## config.mk

```make
export PLATFORM = asap7
export DESIGN_NAME = lsu_sram_port
export DESIGN_NICKNAME = d
export VERILOG_FILES = /design/src/rtl/lsu_pkg.sv /design/src/rtl/lsu_load_extract.sv /design/src/rtl/lsu_sram_port.sv
export SDC_FILE = /design/constraint.sdc
export NUM_CORES = 1
export LEC_CHECK = 0
export BUFFER_PORTS_ARGS = -buffer_cell BUFx3_ASAP7_75t_R
export CAP_MARGIN = 30
export CORE_MARGIN = 1
export CORE_UTILIZATION = 46
export CORNER = TC
export CTS_CLUSTER_DIAMETER = 30
export DETAILED_ROUTE_END_ITERATION = 8
export GPL_ROUTABILITY_DRIVEN = 0
export HOLD_SLACK_MARGIN = 5.0
export PLACE_DENSITY = 0.95
export SLEW_MARGIN = 20
export SYNTH_ARGS = -nofsm -noshare
export SYNTH_HDL_FRONTEND = slang
export SYNTH_SLANG_ARGS = --single-unit
```

## constraint.sdc

```tcl
# times in ps, capacitances in fF
create_clock -name CLK -period 598 [get_ports CLK]
set_input_delay 59.8 -clock CLK [delete_from_list [all_inputs] [get_ports CLK]]
set_output_delay 59.8 -clock CLK [all_outputs]
set_load 2 [all_outputs]
```

## src/rtl/lsu_pkg.sv

```systemverilog
// Shared definitions for the LSU SRAM port: access size encodings, FSM states
// and the alignment rule used to reject accesses before they reach the SRAM.
package lsu_pkg;

    localparam logic [1:0] SZ_BYTE = 2'd0;
    localparam logic [1:0] SZ_HALF = 2'd1;
    localparam logic [1:0] SZ_WORD = 2'd2;

    typedef enum logic {
        StIdle,
        StResp
    } lsu_state_e;

    // Size 3 is reserved, so it is reported the same way as a misaligned access.
    function automatic logic access_err(logic [1:0] size, logic [1:0] off);
        logic err;
        unique case (size)
            SZ_BYTE: err = 1'b0;
            SZ_HALF: err = off[0];
            SZ_WORD: err = (off != 2'b00);
            default: err = 1'b1;
        endcase
        return err;
    endfunction

endpackage

```

## src/rtl/lsu_load_extract.sv

```systemverilog
// Selects the addressed byte/half of an SRAM read word and zero- or
// sign-extends it to 32 bits.
module lsu_load_extract
    import lsu_pkg::*;
(
    input  logic [31:0] rdata_i,
    input  logic [1:0]  off_i,
    input  logic [1:0]  size_i,
    input  logic        signed_i,
    output logic [31:0] data_o
);

    logic [7:0]  byte_v;
    logic [15:0] half_v;

    always_comb begin
        byte_v = 8'h00;
        half_v = 16'h0000;
        data_o = 32'h0000_0000;
        unique case (off_i)
            2'd0: byte_v = rdata_i[7:0];
            2'd1: byte_v = rdata_i[15:8];
            2'd2: byte_v = rdata_i[23:16];
            default: byte_v = rdata_i[31:24];
        endcase
        half_v = off_i[1] ? rdata_i[31:16] : rdata_i[15:0];
        unique case (size_i)
            SZ_BYTE: data_o = {{24{signed_i & byte_v[7]}}, byte_v};
            SZ_HALF: data_o = {{16{signed_i & half_v[15]}}, half_v};
            SZ_WORD: data_o = rdata_i;
            default: data_o = 32'h0000_0000;
        endcase
    end

endmodule

```

## src/rtl/lsu_sram_port.sv

```systemverilog
// Single-outstanding load/store port onto a synchronous SRAM with a
// registered read output; the response is presented one cycle after accept.
module lsu_sram_port
    import lsu_pkg::*;
#(
    parameter int unsigned MEM_AW = 12
) (
    input  logic              CLK,
    input  logic              RESET,
    input  logic              req_valid,
    output logic              req_ready,
    input  logic              req_we,
    input  logic [1:0]        req_size,
    input  logic              req_signed,
    input  logic [MEM_AW+1:0] req_addr,
    input  logic [31:0]       req_wdata,
    output logic              rsp_valid,
    input  logic              rsp_ready,
    output logic [31:0]       rsp_rdata,
    output logic              rsp_err,
    output logic              CSN,
    output logic [MEM_AW-1:0] ADDR,
    output logic              WE,
    output logic [3:0]        BE,
    output logic [31:0]       DI,
    input  logic [31:0]       DO
);

    lsu_state_e state_q;
    logic [1:0] off_q;
    logic [1:0] size_q;
    logic       signed_q;
    logic       we_q;
    logic       err_q;

    logic        accept;
    logic        req_err;
    logic        sram_en;
    logic [1:0]  req_off;
    logic [31:0] load_data;

    assign req_off = req_addr[1:0];
    assign req_err = access_err(req_size, req_off);

    always_comb begin
        req_ready = 1'b0;
        if (!RESET) begin
            req_ready = (state_q == StIdle) || rsp_ready;
        end
    end

    assign accept  = req_valid && req_ready;
    assign sram_en = accept && !req_err;

    always_comb begin
        CSN  = ~sram_en;
        ADDR = req_addr[MEM_AW+1:2];
        WE   = sram_en & req_we;
        BE   = 4'b1111;
        DI   = req_wdata;
        if (req_we) begin
            unique case (req_size)
                SZ_BYTE: begin
                    BE = 4'b0001 << req_off;
                    DI = {4{req_wdata[7:0]}};
                end
                SZ_HALF: begin
                    BE = 4'b0011 << {req_off[1], 1'b0};
                    DI = {2{req_wdata[15:0]}};
                end
                default: begin
                    BE = 4'b1111;
                    DI = req_wdata;
                end
            endcase
        end
    end

    always_ff @(posedge CLK) begin
        if (RESET) begin
            state_q  <= StIdle;
            off_q    <= 2'b00;
            size_q   <= SZ_BYTE;
            signed_q <= 1'b0;
            we_q     <= 1'b0;
            err_q    <= 1'b0;
        end else if (accept) begin
            // Covers both IDLE->RESP and RESP->RESP with a same-cycle handshake.
            state_q  <= StResp;
            off_q    <= req_off;
            size_q   <= req_size;
            signed_q <= req_signed;
            we_q     <= req_we;
            err_q    <= req_err;
        end else if (state_q == StResp && rsp_ready) begin
            state_q <= StIdle;
        end
    end

    lsu_load_extract u_extract (
        .rdata_i  (DO),
        .off_i    (off_q),
        .size_i   (size_q),
        .signed_i (signed_q),
        .data_o   (load_data)
    );

    // DO stays valid while stalled because CSN is held high outside accept cycles.
    always_comb begin
        rsp_valid = (state_q == StResp);
        rsp_err   = rsp_valid && err_q;
        rsp_rdata = 32'h0000_0000;
        if (rsp_valid && !we_q && !err_q) begin
            rsp_rdata = load_data;
        end
    end

endmodule

```

==> results.yml, run 1 <==
sta:
  worst_clock_skew_ps: 1.77
  finalCritPeriodShare_pct: 74.9
  slew_headroom_pct: 36.8
  finalMaxSlewViolations: 0
  tns_ps: 0
  fmax_ghz: 2.23
  min_period_ps: 448
  rsz0062_at_grt: "no"
  finalSetupViolCount: 0
  worstMarginPinSlew_ps: 202
  finalHoldViolations: 0
critical_path:
  cp_data_arrival_time_ps: 388
  slowest_delay_ps: 102
  crit_family: "simple AND/OR/NAND/NOR gates"
  cp-start-kind: "flop"
  cp.required_ps: 538
  critPathSlowestCell: "DFFHQNx1"
  cp_cell_sequence: "INVx1, AND2x2, AND3x1, OA31x2, BUFx3"
  cp_max_fo: 22
  crit_type: "flop to primary output"
  path_buf_inv: 2
  end_kind: "primary output"
global_route:
  grt_use_total_pct: 10.4
  grt_pass1_wl_um: 1350
  grt_overflow: 0
  grt_max_degree: 33
  grt_pass1_vias: 2800
finish:
  n_antenna_cell: 0
  stdcell_count: 436
  syn_to_final_growth_pct: 37.2
  drive_gt1_share_pct: 62.1
  fin_nets: 468
  postLayoutCoreUtil_pct: 66.7
clocking:
  cts-root-buf: "BUFx2"
  htree_levels: 1
  clk_latency_ps: 38
  cts_tree: "done"
  path_clk_slew_ps: 16
  post-cts-setup-buffers: 0
  cts_made_buffers: 3
  clk_path_buf_depth: 2
  ctsResizeCount: 0
  numClockSinks: 8
  hold_buffers: 0
routing:
  vias: 3066
  first_pass_iters: 3
  ant_nets: 0
  wl_um: 858
  drc: 0
  wl_m2_um: 293
  drt_iter0_markers: 42
  wl_per_cell_um: 1.97
  wl_m3_um: 350
  wl_m4_um: 174
  avgViaCountPerCell: 7.03
place:
  port_buffers: 146
  place_hpwl_um: 721
  dpl.cell_count: 433
power:
  cellLeakagePower_nw: 40.0
  powerDensity_mw_per_mm2: 2460
  p_total_uw: 97.1
  ir_drop_uv: 575
yosys:
  yosys_warnings: 1
  yosysUniqueCellTypes: 22
  syn_area_um2: 28.8
  syn_avg_cell_area_um2: 0.105
  synth_seq_cells: 8
  syn-instance-count: 275
  synth_seq_area_share_pct: 8.11
  synth_nets: 361
floorplan:
  core-area_um2: 59.2
  std_cell_rows: 28
  dieArea_um2: 98.1
  num_io_pins: 171
  initial_core_util_pct: 48.6
  die_y_um: 9.91
  fp.dieW_um: 9.91
status:
  status: "complete, no violations"
hold_path:
  hp-class: "input pin to flop"
flow_run:
  cap_viol_max_count: 0
-- logic make-up after synthesis --
logic type / synth area share [%]
AOI/OAI and AO/OA: 48.6
DFF: 8.11
buffers and inverters: 15.6
and+or+nand+nor: 27.8
-- where the power goes --
| part | leakage (nW) | switching (mW) | internal (mW) |
|---|---|---|---|
| clock | 0.205 | 0.00546 | 0.00513 |
| combinational | 38.0 | 0.0288 | 0.0377 |
| sequential | 1.81 | 0.00264 | 0.0174 |
| total | 40.0 | 0.0369 | 0.0602 |
-- stage by stage --
| step | setup WS [ps] | instance area, um^2 | hold slack [ps] |
|---|---|---|---|
| after global placement | 200 | 39.2 | 77.9 |
| final | 150 | 39.5 | 41.2 |
| after floorplan | 315 | 28.8 | 68.0 |
| after detailed placement | 194 | 39.2 | 78.3 |
| after global routing | 134 | 39.5 | 38.2 |
| after CTS | 150 | 39.5 | 40.6 |
-- final cells by class --
class                      instances  area, um^2
multi-input combinational        211        22.0
fill                             315        19.7
tap                               56        1.63
inverter                          12       0.554
timing repair buffer             146        12.8
clock buffer                       3       0.219
sequential                         8        2.33
-- cells in the final DEF, fill, tap and decap left out --
master,instances
AND2x2,44
NOR2x1,4
BUFx2,3
AO22x2,1
OR2x2,1
OA31x2,16
AO32x1,8
NAND2x1,6
AO21x2,1
AO22x1,15
AND3x1,33
AND4x1,2
OA21x2,18
INVx2,2
OR3x1,1
DFFHQNx1,8
INVx1,10
OA211x2,4
OAI21x1,1
AO21x1,56
BUFx3,146
-- state kept, by name (all words and copies together), names as in the netlist --
| signal | flops |
|---|---|
| err_q | 1 |
| off_q | 2 |
| rsp_valid | 1 |
| signed_q | 1 |
| size_q | 2 |
| we_q | 1 |
-- layer usage --
| metal | track usage (%) | vias up |
|---|---|---|
| M1 | - | 1189 |
| M2 | 22.4 | 1513 |
| M3 | 18.0 | 297 |
| M4 | 7.48 | 59 |
| M5 | 3.06 | 8 |
| M6 | 0.265 | 0 |
| M7 | 0 | - |
-- cells in the mapped netlist --
cell type	count	area (um^2)
OR2x2	1	0.0875
AND3x1	33	2.89
INVx2	2	0.117
OA31x2	16	3.50
BUFx6f	2	0.292
AND4x1	2	0.204
OR3x1	1	0.0875
BUFx12f	3	0.787
NAND2x1	6	0.525
AO22x1	15	1.97
OA21x2	18	1.84
OA211x2	4	0.467
AO21x2	1	0.102
AO21x1	56	4.90
BUFx2	39	2.84
AND2x2	44	3.85
DFFHQNx1	8	2.33
NOR2x1	4	0.350
OAI21x1	1	0.117
AO22x2	1	0.146
INVx1	10	0.437
AO32x1	8	0.933
-- path summary, 6_finish.rpt --
path         slack (ps)       start  depth (start not counted)            end
max                 150   size_q[0]                          5  rsp_rdata[29]
min reg2reg          79        we_q                          3           we_q
min                  41  req_signed                          2       signed_q
max reg2reg         391   rsp_valid                          4       off_q[1]
Power figures use the tool's default switching activity.
==> run 2, diff against run 1 <==
--- a/config.mk
+++ b/config.mk
@@ -8,13 +8,13 @@
 export BUFFER_PORTS_ARGS = -buffer_cell BUFx3_ASAP7_75t_R
 export CAP_MARGIN = 30
 export CORE_MARGIN = 1
-export CORE_UTILIZATION = 46
+export CORE_UTILIZATION = 43
 export CORNER = TC
 export CTS_CLUSTER_DIAMETER = 30
 export DETAILED_ROUTE_END_ITERATION = 8
 export GPL_ROUTABILITY_DRIVEN = 0
 export HOLD_SLACK_MARGIN = 5.0
-export PLACE_DENSITY = 0.95
+export PLACE_DENSITY = 0.9
 export SLEW_MARGIN = 20
 export SYNTH_ARGS = -nofsm -noshare
 export SYNTH_HDL_FRONTEND = slang
==> constraint.sdc (replaced) <==
# times in ps, capacitances in fF
create_clock -name CLK -period 420 [get_ports CLK]
set_input_delay 42 -clock CLK [delete_from_list [all_inputs] [get_ports CLK]]
set_output_delay 42 -clock CLK [all_outputs]
set_load 2 [all_outputs]
==> run 2 against run 1 <==
  * Combinational power increased by 46%
  * Sequential power increased by 36%
  * Clock skew shrank 0.45 ps
  * Critical path type unchanged
  * Flip-flop and latch count stayed put
  * Hold slack got worse by 17 ps
==> results.yml, run 2 (synthesized netlist as in run 1, its figures left out) <==
routing:
  wl_per_cell_um: 2.00
  first_pass_iters: 4
  drt_iter0_markers: 67
  ant_nets: 0
  wl_m4_um: 174
  vias: 3118
  wl_m2_um: 286
  drc: 0
  avgViaCountPerCell: 7.05
  wl_um: 886
  wl_m3_um: 366
floorplan:
  core-area_um2: 63.4
  fp.dieW_um: 10.2
  initial_core_util_pct: 45.4
  die_y_um: 10.2
  std_cell_rows: 29
  dieArea_um2: 104
  num_io_pins: 171
critical_path:
  crit_type: "flop to primary output"
  end_kind: "primary output"
  cp.required_ps: 378
  cp_max_fo: 16
  slowest_delay_ps: 87
  critPathSlowestCell: "AND3x1"
  cp_cell_sequence: "INVx2, AO21x2, AND3x1, OA31x2, BUFx3"
  r2r_cells: 4
  cp_data_arrival_time_ps: 355
  cp-start-kind: "flop"
sta:
  worstMarginPinSlew_ps: 156
  worst_clock_skew_ps: 1.32
  setup_slack_ps: 23.2
  finalMaxSlewViolations: 0
  finalSetupViolCount: 0
  rsz0062_at_grt: "no"
  min_period_ps: 397
  tns_ps: 0
  finalHoldViolations: 0
  finalCritPeriodShare_pct: 94.5
  fmax_ghz: 2.52
  slew_headroom_pct: 51.3
finish:
  fin_nets: 472
  stdcell_count: 442
  layout_commonest_cell: "BUFx3"
  n_antenna_cell: 0
  top_regs: "off_q (2), size_q (2)"
  syn_to_final_growth_pct: 38.6
  drive_gt1_share_pct: 62.5
  n_fill_cell: 360
  final_cell_mix: "BUFx3, AO21x1, AND2x2, AND3x1, OA21x2"
place:
  port_buffers: 146
  pre_cts_ws_ps: 67.2
  place_hpwl_um: 718
  dpl.cell_count: 439
global_route:
  grt_overflow: 0
  grt_use_total_pct: 9.91
  grt_pass1_vias: 2943
  grt_max_degree: 33
  grt_pass1_wl_um: 1340
clocking:
  path_clk_slew_ps: 16
  ctsResizeCount: 0
  hold_buffers: 0
  cts-root-buf: "BUFx2"
  cts_made_buffers: 3
  htree_levels: 1
  numClockSinks: 8
  cts_tree: "done"
  clk_path_buf_depth: 2
  post-cts-setup-buffers: 0
  clk_latency_ps: 37
status:
  status: "complete, no violations"
hold_path:
  hold_path_depth: 2
  hp-class: "input pin to flop"
power:
  powerDensity_mw_per_mm2: 3490
  p_total_uw: 139
  cellLeakagePower_nw: 40.6
  ir_drop_uv: 932
flow_run:
  cap_viol_max_count: 0
run 2: layer usage:
layer	GRT usage (%)	part of all wire [%]	vias up
M7	0	0	-
M6	0.323	0.11	0
M5	3.69	6.4	10
M4	6.65	20	75
M3	18.0	41	303
M2	20.3	32	1533
M1	-	-	1197
run 2: worst max-delay path: cells and delay by family, from the launching register on:
family	cells	cell delay [ps]
compound gates	2	89
simple gates	1	87
flops	1	74
buf+inv	2	62
run 2: final cells by class:
| cell class | instances | area (um^2) | area share [%] |
|---|---|---|---|
| multi-input cells | 211 | 22.0 | 55.1 |
| flip-flops and latches | 8 | 2.33 | 5.85 |
| clock buffers | 3 | 0.219 | 0.548 |
| inverters | 12 | 0.554 | 1.39 |
| well taps | 58 | 1.69 | 4.24 |
| repair buffers | 150 | 13.1 | 32.9 |
run 2: worst paths after layout:
kind	startpoint	to	slack (ps)
hold / removal	req_signed	signed_q	24
setup / recovery	off_q[1]	rsp_rdata[28]	23
setup reg to reg	rsp_valid	size_q[1]	212
hold reg to reg	we_q	we_q	82
run 2: power breakdown:
part,switching (mW),internal [mW],total (mW)
logic,0.0429,0.0543,0.0973
clock network,0.00744,0.00730,0.0147
registers,0.00235,0.0247,0.0271
total,0.0527,0.0864,0.139
run 2: metrics by stage:
step	hold WS, ps	utilization (%)	area [um^2]
after global placement	65.6	62.5	39.7
after global routing	21.3	62.9	39.9
after CTS	23.6	62.9	39.9
final	23.9	62.9	39.9
after floorplan	50.2	-	28.8
after detailed placement	65.9	62.5	39.7
==> run 3, diff against run 2 <==
--- a/config.mk
+++ b/config.mk
@@ -13,6 +13,7 @@
 export CTS_CLUSTER_DIAMETER = 30
 export DETAILED_ROUTE_END_ITERATION = 8
 export GPL_ROUTABILITY_DRIVEN = 0
+export GPL_TIMING_DRIVEN = 0
 export HOLD_SLACK_MARGIN = 5.0
 export PLACE_DENSITY = 0.9
 export SLEW_MARGIN = 20
==> run 3 against run 2 <==
  * Final cell count is 12% higher
  * Core utilization is 7.3 points higher
  * Combinational power is 13% higher
  * Design area is 12% higher
  * Sequential power is 1% lower
  * Non-clock buffer count is 52 higher
  * First-iteration DRC count is 21% lower
==> results.yml, run 3 (synthesized netlist as in run 1, its figures left out) <==
critical_path:
  crit_type: "flop to primary output"
  end_kind: "primary output"
  cp_max_fo: 10
  cp_data_arrival_time_ps: 294
  cp.required_ps: 378
  critPathSlowestCell: "DFFHQNx1"
  cp-start-kind: "flop"
  path_buf_inv: 3
  cp_cell_sequence: "AND2x2, AO21x2, AO22x2, BUFx6f, BUFx12f, OA31x2, BUFx3"
  crit_family: "compound AO/OA/AOI/OAI gates"
  slowest_delay_ps: 75
power:
  cellLeakagePower_nw: 47.3
  power_frac_comb_pct: 72.6
  switching_power_uw: 56.4
  pwr-share-clk_pct: 9.7
  p_int_uw: 94.4
  netSwitchingFraction_pct: 37.4
  powerDensity_mw_per_mm2: 3390
  ir_drop_uv: 1020
  pwr-share-seq_pct: 17.7
finish:
  top_regs: "off_q (2), size_q (2)"
  syn_to_final_growth_pct: 54.7
  layout_commonest_cell: "BUFx3"
  final_cell_mix: "BUFx3, AO21x1, AND2x2, BUFx2, AND3x1"
  drive_gt1_share_pct: 67.0
  n_antenna_cell: 0
  postLayoutCoreUtil_pct: 70.2
  stdcell_count: 494
  fin_nets: 524
clocking:
  htree_levels: 1
  cts-root-buf: "BUFx2"
  hold_buffers: 0
  path_clk_slew_ps: 15
  clk_latency_ps: 37
  cts_made_buffers: 3
  numClockSinks: 8
  post-cts-setup-buffers: 0
  clk_path_buf_depth: 2
  cts_tree: "done"
  ctsResizeCount: 0
global_route:
  grt_pass1_vias: 3268
  grt_overflow: 0
  grt_max_degree: 11
  grt_use_total_pct: 11.1
  grt_pass1_wl_um: 1490
sta:
  min_period_ps: 336
  worst_clock_skew_ps: 1.70
  tns_ps: 0
  fmax_ghz: 2.97
  finalHoldViolations: 0
  finalCritPeriodShare_pct: 80.0
  slew_headroom_pct: 79.6
  finalSetupViolCount: 0
  rsz0062_at_grt: "no"
  worstMarginPinSlew_ps: 65.2
  finalMaxSlewViolations: 0
floorplan:
  core-area_um2: 63.4
  num_io_pins: 171
  std_cell_rows: 29
  dieArea_um2: 104
  fp.dieW_um: 10.2
  initial_core_util_pct: 45.4
  die_y_um: 10.2
routing:
  drc: 0
  vias: 3260
  wl_per_cell_um: 1.96
  first_pass_iters: 4
  ant_nets: 0
  wl_um: 966
  avgViaCountPerCell: 6.60
  drt_iter0_markers: 53
place:
  port_buffers: 158
  place_hpwl_um: 834
  dpl.cell_count: 491
hold_path:
  hp-class: "input pin to flop"
status:
  status: "complete, no violations"
flow_run:
  cap_viol_max_count: 0
==> run 3: routing by layer <==
layer  up-vias  global-route usage (%)  wire length (um)
M6           0                       0                 0
M3         293                    21.3               428
M4          73                    6.33               162
M7           -                       0                 0
M1        1301                       -                 -
M5           0                    3.82                59
M2        1593                    22.9               316
==> run 3: stage by stage <==
| step | hold slack [ps] | instance area [um^2] | worst slack, ps | power (mW) |
|---|---|---|---|---|
| floorplan | 50.2 | 28.8 | 155 | 0.0916 |
| global placement | 66.2 | 44.3 | 127 | 0.135 |
| detailed placement | 66.4 | 44.3 | 126 | 0.136 |
| CTS | 24.6 | 44.5 | 83.7 | 0.151 |
| global route | 23.8 | 44.5 | 73.7 | 0.156 |
| finish | 25.2 | 44.5 | 83.8 | 0.151 |
==> run 3: cell type report <==
cell class                      instances  area, um^2
Inverter                               12       0.554
Sequential cell                         8        2.33
Tap cell                               58        1.69
Clock buffer                            3       0.219
Multi-Input combinational cell        211        22.0
Buffer                                 44        3.92
Timing Repair Buffer                  158        13.8
Fill cell                             370        18.9
==> run 3: path summary, 6_finish.rpt <==
kind              startpoint            end  slack, ps  depth (start not counted)
setup / recovery    off_q[1]  rsp_rdata[28]         84                          7
hold / removal    req_signed       signed_q         25                          2
setup reg to reg   rsp_valid       off_q[1]        210                          5
hold reg to reg        err_q          err_q         81                          2
==> run 3: power by group through the flow <==
stage	Sequential (mW)	Clock [mW]	Combinational (mW)
after floorplan	0.0271	0	0.0645
after global placement	0.0273	0	0.108
after detailed placement	0.0274	0	0.109
after CTS	0.0267	0.0147	0.109
after global routing	0.0268	0.0156	0.114
final	0.0267	0.0146	0.110
